**src/rtl/crc_pkg.sv**
```systemverilog
// Shared CRC-32 constants and the byte-wise state update used by the RTL
// and by any software-style model that needs the same arithmetic.
`timescale 1ns/1ps
package crc_pkg;

  // Reflected IEEE 802.3 polynomial, initial state, output XOR and the
  // well-known check value for the ASCII string "123456789".
  localparam logic [31:0] CRC32_POLY_REFL = 32'hEDB88320;
  localparam logic [31:0] CRC32_INIT      = 32'hFFFFFFFF;
  localparam logic [31:0] CRC32_XOROUT    = 32'hFFFFFFFF;
  localparam logic [31:0] CRC32_CHECK     = 32'hCBF43926;

  // Advance a reflected CRC state by one byte, consuming the LSB first.
  // The polynomial defaults to the IEEE one but can be overridden so the
  // parameterised datapath stays consistent with this single definition.
  function automatic logic [31:0] crc32_next_byte(
    input logic [31:0] state,
    input logic [7:0]  byte_in,
    input logic [31:0] poly = CRC32_POLY_REFL
  );
    logic [31:0] s;
    logic        fb;
    s = state;
    for (int i = 0; i < 8; i++) begin
      fb = s[0] ^ byte_in[i];
      s  = (s >> 1) ^ (fb ? poly : 32'h0000_0000);
    end
    return s;
  endfunction

endpackage

```
**src/rtl/crc32_byte_step.sv**
```systemverilog
// Purely combinational one-byte CRC-32 update: all eight bit steps are
// unrolled so a full byte is absorbed in a single clock cycle.
`timescale 1ns/1ps
module crc32_byte_step
  import crc_pkg::*;
#(
  parameter logic [31:0] POLY = CRC32_POLY_REFL
) (
  input  logic [31:0] s_in,
  input  logic [7:0]  d,
  output logic [31:0] s_out
);

  logic [31:0] w_next;

  // Unrolled byte update; the loop inside the function flattens to XOR trees.
  always_comb begin
    w_next = crc32_next_byte(s_in, d, POLY);
  end

  assign s_out = w_next;

endmodule

```
**src/rtl/crc32.sv**
```systemverilog
// Streaming CRC-32 engine: absorbs one byte per cycle whenever dv is high,
// exposes the running result combinationally from the state register.
`timescale 1ns/1ps
module crc32
  import crc_pkg::*;
#(
  parameter logic [31:0] POLY   = CRC32_POLY_REFL,
  parameter logic [31:0] INIT   = CRC32_INIT,
  parameter logic [31:0] XOROUT = CRC32_XOROUT
) (
  input  logic        c,
  input  logic        r,
  input  logic        dv,
  input  logic [7:0]  d,
  output logic [31:0] crc
);

  logic [31:0] r_state;
  logic [31:0] w_next;

  crc32_byte_step #(
    .POLY (POLY)
  ) u_step (
    .s_in  (r_state),
    .d     (d),
    .s_out (w_next)
  );

  // State register: reset forces INIT immediately; a valid byte advances it,
  // otherwise it holds so d is ignored (including X/Z) while dv is low.
  always_ff @(posedge c or negedge r) begin
    if (!r) begin
      r_state <= INIT;
    end else if (dv) begin
      r_state <= w_next;
    end
  end

  assign crc = r_state ^ XOROUT;

endmodule

```
**config.mk**
```make
export PLATFORM = asap7
export DESIGN_NAME = crc32
export DESIGN_NICKNAME = d
export VERILOG_FILES = /design/src/rtl/crc_pkg.sv /design/src/rtl/crc32_byte_step.sv /design/src/rtl/crc32.sv
export SDC_FILE = /design/constraint.sdc
export NUM_CORES = 1
export LEC_CHECK = 0
export ABC_AREA = 1
export BUFFER_PORTS_ARGS = -buffer_cell BUFx4_ASAP7_75t_R
export CORE_ASPECT_RATIO = 0.75
export CORE_UTILIZATION = 59
export CORNER = TC
export CTS_BUF_LIST = BUFx2_ASAP7_75t_R
export CTS_CLUSTER_DIAMETER = 15
export DETAILED_ROUTE_END_ITERATION = 6
export PLACE_DENSITY_LB_ADDON = 0.1
export SYNTH_ARGS = -nofsm -noshare
export SYNTH_HDL_FRONTEND = slang
export SYNTH_SLANG_ARGS = --single-unit
```
**constraint.sdc**
```tcl
# times in ps, capacitances in fF
create_clock -name c -period 295 [get_ports c]
set_input_delay 14.75 -clock c [delete_from_list [all_inputs] [get_ports c]]
set_output_delay 14.75 -clock c [all_outputs]
set_load 0.5 [all_outputs]
```
==> results of run 1 <==
[worst max path at each step]
stage / from / to / cells past startpoint
after global routing: r_state[1]$_DFFE_PN1P_ / r_state[19]$_DFFE_PN1P_ / 8
after detailed placement: r_state[1]$_DFFE_PN1P_ / r_state[24]$_DFFE_PN1P_ / 5
after CTS: r_state[1]$_DFFE_PN1P_ / r_state[24]$_DFFE_PN1P_ / 5
final: r_state[1]$_DFFE_PN1P_ / r_state[19]$_DFFE_PN1P_ / 8
after floorplan: r_state[0]$_DFFE_PN1P_ / r_state[17]$_DFFE_PN1P_ / 5
after global placement: r_state[1]$_DFFE_PN1P_ / r_state[19]$_DFFE_PN1P_ / 8
[worst max-delay path, delay by kind of cell (launching register included)]
kind | cells | cell delay, ps
xor gates and xnor gates | 2 | 98
DFF | 1 | 72
buffers and inverters | 2 | 36
and+or+nand+nor | 2 | 30
AOI/OAI and AO/OA | 2 | 29
[per-stage QoR]
step | cells | util, % | setup WS, ps | TNS (ps) | instance area, sq um
floorplan | 252 | - | 9.43 | 0 | 35.3
global placement | 342 | 72.9 | 17.2 | 0 | 41.1
detailed placement | 342 | 72.9 | 12.4 | 0 | 41.1
CTS | 352 | 74.2 | 7.24 | 0 | 41.8
global route | 356 | 74.8 | -2.85 | -2.85 | 42.1
finish | 356 | 74.8 | 7.53 | 0 | 42.1
[cell usage in the layout (no fill, tap or decap)]
cell type,n
AND2x2,5
INVx1,9
TIEHIx1,32
DFFASRHQNx1,32
NOR3x1,2
INVx3,1
NAND3x1,1
XOR2x1,2
BUFx3,11
AO21x2,1
BUFx2,7
NAND2x2,1
XOR2x2,52
NAND2x1,9
AOI21x1,12
AO21x1,26
XNOR2x2,13
INVx2,2
OAI22x1,1
NOR2x1,40
BUFx4,42
OAI21x1,7
[Yosys cell counts]
master | n | area (sq um)
NAND2x1 | 9 | 0.787
XOR2x2 | 52 | 8.34
OAI22x1 | 1 | 0.146
DFFASRHQNx1 | 32 | 12.1
AOI21x1 | 12 | 1.40
AO21x2 | 1 | 0.102
BUFx2 | 7 | 0.510
TIEHIx1 | 1 | 0.0437
OAI21x1 | 7 | 0.816
XNOR2x2 | 13 | 2.08
AND2x2 | 5 | 0.437
NOR3x1 | 2 | 0.321
NOR2x1 | 40 | 3.50
NAND3x1 | 1 | 0.160
INVx1 | 9 | 0.394
XOR2x1 | 2 | 0.350
AO21x1 | 26 | 2.27
NAND2x2 | 1 | 0.146
[routing by layer]
| layer | routed length, microns | track usage, % | vias to the layer above |
|---|---|---|---|
| M7 | 0 | 0 | - |
| M6 | 0 | 0 | 0 |
| M5 | 19 | 2.57 | 0 |
| M4 | 64 | 3.15 | 31 |
| M3 | 306 | 16.2 | 138 |
| M2 | 224 | 19.3 | 1200 |
| M1 | - | - | 832 |
[final cells by class]
class,instances,share of cell area (%)
Inverter,9,0.934
Sequential cell,32,28.8
Tie cell,32,3.32
Multi-Input combinational cell,172,49.5
Tap cell,48,3.32
Clock buffer,5,0.865
Timing Repair Buffer,55,12.8
Clock inverter,3,0.450
[timing repair]
action | 4_1_cts | 5_1_grt
endpoints found under the hold margin | 35 | 0
hold buffers | 2 | 0
setup buffers | 0 | 4
setup endpoints to repair | 0 | 1
[cell families after synthesis]
family | after synthesis | share of synthesized area (%)
other | 1 | 0.129
AOI/OAI and AO/OA | 47 | 14.0
and+or+nand+nor | 58 | 15.8
buffers and inverters | 16 | 2.66
xor gates and xnor gates | 67 | 31.7
DFF | 32 | 35.7
==> reports/qor.txt, run 1 <==
max frequency - 3.48 GHz
Initial DRC Count - 49
routed wire length - 615 microns
reg2reg path depth - 8
Final setup viols - 0
Hold Path Class - primary input to async pin
Final Max Slew Viols - 0
Synth cell types - 18
share of layout cells above drive strength 1 - 43.8%
vias in the first global route - 2022
Core Region - 56.3 sq um
Mapped Cells - 221
crit path launch type - flip-flop
GPL Wtd Cong - 0.510
IO Pins - 43
number of port buffers - 42
routed len/inst - 1.73 microns
detailed-route via count - 2201
CP Capture Type - flip-flop
multi-input logic area - 20.9 sq um
DR vias/cell - 6.18
post-DP HPWL - 468 microns
Synth Warn # - 1
DR pass1 iterations - 2
minimum clock period - 287 ps
period utilization - 97.4%
Critical Path Max Stage Delay - 72 ps
fillers - 305
Reg2Reg Launch Point - r_state[1]$_DFFE_PN1P_
total die area - 92.2 sq um
Reg with most FFs - r_state
CTS buffer count - 5
syn avg cell area - 0.154 sq um
worst endpoint required time - 330 ps
max reg flops - 32
worst slew margin relative to its limit - 67.2%
Core Rows - 24
CP arrival - 322 ps
fin nets - 318
die height - 8.57 microns
GRT Overall Usage - 8.42%
reg2reg setup slack - 8 ps
Clk pin slew, worst setup/hold paths - 35 ps
H-tree levels - 2
Sinks on Clock Net - 32
maxcap violations - 0
hold slack - 1.53 ps
crit-path cells - XNOR2x2 -> XOR2x2 -> INVx1 -> AOI21x1 -> NOR2x1 -> INVx1 -> NAND2x1 -> AOI21x1
critical-path maximum fanout - 7
final hold vios - 0
Reg area - 12.1 sq um
status - complete, no violations
Seq/Total Area, Yosys - 35.7%
Slowest-stage cell, CP - DFFASRHQNx1
CTS root buf - BUFx2
DRC viols - 0
clock skew - 5.62 ps
Resized Gates After CTS - 0
CTS tree - done
first-pass GRT wire length - 968 microns
synthesized area - 33.9 sq um
synthesis-to-layout area growth - 24.1%
largest buffer count on any clock path - 2
Antenna Cells - 0
antenna-violating nets left - 0
Initial Util - 60.2%
Setup CP Type - flip-flop to flip-flop
Regs by FF count - r_state: 32 flops
die span in x - 10.8 microns
pin count of the biggest net entering global routing - 33
FF+latch count, synth - 32
clock latency on the worst-skew pair - 53 ps
GRT overflow - 0
RR Endpoint - r_state[19]$_DFFE_PN1P_
worst-margin pin slew - 105 ps
Power of run 1 is not shown: default switching activity piles up to over one toggle a cycle in this logic, so the estimate is an artifact.
==> run 2, diff against run 1 <==
CORE_MARGIN = 2.5   (was default)
GPL_TIMING_DRIVEN = 0   (was default)
==> reports/qor.txt, run 2 (synthesis results as in run 1) <==
status - complete, no violations
Initial DRC Count - 31
largest buffer count on any clock path - 2
Setup CP Type - flip-flop to flip-flop
CP Capture Type - flip-flop
multi-input logic area - 20.9 sq um
CTS tree - done
vias in the first global route - 2077
crit path launch type - flip-flop
worst endpoint required time - 330 ps
fin nets - 320
Final setup viols - 0
RSZ-0062 raised after global routing - no
Final Max Slew Viols - 0
Hold Path Class - primary input to async pin
CTS buffer count - 5
Slowest-stage cell, CP - DFFASRHQNx1
number of port buffers - 41
Core Region - 54.0 sq um
synthesis-to-layout area growth - 24.2%
antenna-violating nets left - 0
Clk pin slew, worst setup/hold paths - 32 ps
Sinks on Clock Net - 32
IO Pins - 43
most common cell after layout, fill and taps aside - XOR2x2
final hold vios - 0
crit-path cells - XOR2x2 -> XOR2x2 -> XOR2x2 -> XOR2x1 -> AO21x2
total die area - 159 sq um
max frequency - 3.47 GHz
worst slew margin relative to its limit - 65.5%
GRT Overall Usage - 5.33%
clock latency on the worst-skew pair - 52 ps
Resized Gates After CTS - 0
first-pass GRT wire length - 1100 microns
Buf/Inv on CP - 0
Reg with most FFs - r_state
Initial Util - 62.9%
DR pass1 iterations - 2
most frequent cells in the layout - 52 x XOR2x2, 41 x BUFx4, 40 x NOR2x1, 32 x DFFASRHQNx1, 32 x TIEHIx1
DR vias/cell - 6.24
Total Neg Setup Slack - 0 ps
GRT overflow - 0
pin count of the biggest net entering global routing - 33
worst-margin pin slew - 110 ps
period utilization - 97.8%
GPL Wtd Cong - 0.544
share of layout cells above drive strength 1 - 44.2%
fillers - 267
clock skew - 5.67 ps
maxcap violations - 0
Core Rows - 23
critical-path maximum fanout - 6
Reg area - 12.1 sq um
CTS root buf - BUFx2
critical path's most frequent cell - XOR2x2
Worst Setup SP - r_state[0]$_DFFE_PN1P_
max reg flops - 32
Regs by FF count - r_state: 32 flops
H-tree levels - 2
detailed-route via count - 2223
Reg2Reg Launch Point - r_state[0]$_DFFE_PN1P_
minimum clock period - 288 ps
die height - 11.6 microns
Critical Path Max Stage Delay - 70 ps
routed wire length - 695 microns
DRC viols - 0
kind of cell adding the most delay to the critical path - XOR/XNOR gates
post-DP HPWL - 543 microns
Antenna Cells - 0
CP arrival - 324 ps
die span in x - 13.8 microns
routed len/inst - 1.95 microns
[run 2: changes by cell type in the layout (fill, tap and decap cells not counted)]
cell,before,now
BUFx2,7,15
INVx3,1,0
INVx2,2,1
BUFx4,42,41
BUFx3,11,8
[run 2: layout make-up]
class                      instances  area share, %
clock inverter                     1          0.138
tap                               46           3.18
tie                               32           3.32
multi-input combinational        172           49.5
buffer                             7           1.21
inverter                           9          0.934
clock buffer                       7           1.21
sequential                        32           28.8
timing repair buffer              50           11.8
[run 2: worst register-to-register path: stages, from the launching register on]
cell,delay [ps]
DFFASRHQNx1,70
XOR2x2,52
XOR2x2,41
XOR2x2,55
XOR2x1,31
AO21x2,22
[run 2: final timing paths]
path,endpoint,slack (ps),depth (start not counted)
max reg2reg,r_state[26]$_DFFE_PN1P_,7,5
max in group asynchronous,r_state[14]$_DFFE_PN1P_,237,2
min,r_state[3]$_DFFE_PN1P_,3,2
max,r_state[26]$_DFFE_PN1P_,7,5
min reg2reg,r_state[14]$_DFFE_PN1P_,74,3
min in group c,r_state[20]$_DFFE_PN1P_,5,4
[run 2: through the flow]
step	utilization, %	cell area, sq um	worst slack (ps)	hold WS [ps]	std cells
floorplan	-	35.3	9.43	-11.9	252
global placement	75.6	40.8	-5.39	48.9	339
detailed placement	75.6	40.8	-6.59	49.9	339
CTS	77.5	41.8	7.73	5.23	352
global route	78.1	42.2	2.06	3.33	356
finish	78.1	42.2	6.61	3.31	356
[run 2: what timing repair did]
action	4_1_cts	5_1_grt
setup endpoints to repair	7	2
gates cloned	0	0
hold buffers	1	0
pin swaps	1	1
hold endpoints to repair	32	0
setup buffers	4	4
[run 2: metal layers]
layer  share of wire, %  vias up  track usage [%]  wire, microns
M1                    -      837                -              -
M2                   39     1219             12.0            268
M3                   47      141             10.3            326
M4                   12       26             2.51             81
M5                  2.6        0             1.09             18
M6                    0        0                0              0
M7                    0        -                0              0
Power of run 2 is left out for the same reason.
==> run 3, diff against run 2 <==
CORE_MARGIN = 1.2   (was 2.5)
==> reports/qor.txt, run 3 (synthesis results as in run 1) <==
H-tree levels - 2
Antenna Cells - 0
most frequent cells in the layout - 52 x XOR2x2, 41 x BUFx4, 40 x NOR2x1, 32 x DFFASRHQNx1, 32 x TIEHIx1
Regs by FF count - r_state: 32 flops
Slowest-stage cell, CP - DFFASRHQNx1
max reg flops - 32
post-DP HPWL - 491 microns
Total Neg Setup Slack - 0 ps
GRT overflow - 0
worst slew margin relative to its limit - 66.1%
routed wire length - 659 microns
M3 GRT Util - 15.8%
minimum clock period - 290 ps
clock latency on the worst-skew pair - 52 ps
Final Max Slew Viols - 0
period utilization - 98.5%
most common cell after layout, fill and taps aside - XOR2x2
max frequency - 3.44 GHz
CTS buffer count - 5
share of layout cells above drive strength 1 - 45.4%
pin count of the biggest net entering global routing - 33
synthesis-to-layout area growth - 26.0%
detailed-route via count - 2312
CP arrival - 325 ps
worst-margin pin slew - 109 ps
vias in the first global route - 1989
critical-path maximum fanout - 7
GPL Wtd Cong - 0.558
CTS tree - done
total die area - 100 sq um
grt M2 use - 20.3%
crit-path cells - XOR2x2 -> XOR2x2 -> XOR2x2 -> XOR2x1 -> AO21x2
die height - 8.97 microns
kind of cell adding the most delay to the critical path - XOR/XNOR gates
fin nets - 327
Buf/Inv on CP - 0
CP Capture Type - flip-flop
routed len/inst - 1.82 microns
Critical Path Max Stage Delay - 71 ps
DR vias/cell - 6.37
largest buffer count on any clock path - 2
status - complete, no violations
critical path's most frequent cell - XOR2x2
number of port buffers - 41
Initial DRC Count - 60
Sinks on Clock Net - 32
Core Region - 54.0 sq um
DR pass1 iterations - 3
Reg with most FFs - r_state
CTS root buf - BUFx2
Core Rows - 23
worst endpoint required time - 329 ps
Hold Path Class - primary input to flip-flop
DRC viols - 0
M4 Use GR - 2.75%
Clk pin slew, worst setup/hold paths - 34 ps
GRT Overall Usage - 8.35%
Final setup viols - 0
Setup CP Type - flip-flop to flip-flop
first-pass GRT wire length - 1030 microns
global route hottest layer - M2
IO Pins - 43
clock skew - 5.70 ps
final hold vios - 0
crit path launch type - flip-flop
die span in x - 11.2 microns
Initial Util - 62.9%
antenna-violating nets left - 0
maxcap violations - 0
## run 3: cell count changes in the layout (fill, tap and decap cells not counted)
cell	delta
BUFx3	+6
INVx3	+1
## run 3: per-stage QoR
| stage | cells | hold WS (ps) | setup slack [ps] | area (sq um) | util, % |
|---|---|---|---|---|---|
| after floorplan | 252 | -11.9 | 9.43 | 35.3 | - |
| after global placement | 339 | 49.1 | -5.92 | 40.8 | 75.6 |
| after detailed placement | 339 | 48.5 | -5.87 | 40.8 | 75.6 |
| after CTS | 350 | 1.98 | 1.73 | 41.6 | 77.1 |
| after global routing | 363 | 2.73 | -0.448 | 42.8 | 79.2 |
| final | 363 | 1.95 | 4.53 | 42.8 | 79.2 |
## run 3: timing repair
action	in CTS	in global routing
hold endpoints to repair	32	4
pin swaps	0	3
hold buffers	1	1
gates resized for setup	0	0
setup buffers	2	12
endpoints found under the setup margin	8	6
## run 3: worst register-to-register path, stage delays in order (launching register included)
cell         delay (ps)
DFFASRHQNx1          71
XOR2x2               54
XOR2x2               42
XOR2x2               57
XOR2x1               28
AO21x2               21
## run 3: cell type report
cell class | count | area, sq um
clock inverter | 2 | 0.131
clock buffer | 6 | 0.437
fill | 282 | 11.2
tap | 46 | 1.34
timing repair buffer | 57 | 5.55
inverter | 9 | 0.394
tie | 32 | 1.40
buffer | 7 | 0.510
multi-input combinational | 172 | 20.9
sequential | 32 | 12.1
## run 3: final timing paths
kind / slack (ps) / start / cells past startpoint / endpoint
hold reg to reg: 62 / r_state[7]$_DFFE_PN1P_ / 1 / r_state[7]$_DFFE_PN1P_
setup reg to reg: 5 / r_state[0]$_DFFE_PN1P_ / 5 / r_state[26]$_DFFE_PN1P_
setup / recovery: 5 / r_state[0]$_DFFE_PN1P_ / 5 / r_state[26]$_DFFE_PN1P_
max in group asynchronous: 222 / r / 3 / r_state[24]$_DFFE_PN1P_
hold / removal: 2 / dv / 4 / r_state[20]$_DFFE_PN1P_
min in group asynchronous: 15 / r / 3 / r_state[5]$_DFFE_PN1P_
## run 3: layer usage
metal | wire [microns] | share of wire [%]
M4 | 81 | 12
M3 | 310 | 47
M6 | 0 | 0
M5 | 18 | 2.7
M2 | 249 | 38
M7 | 0 | 0
Power of run 3 is left out for the same reason.
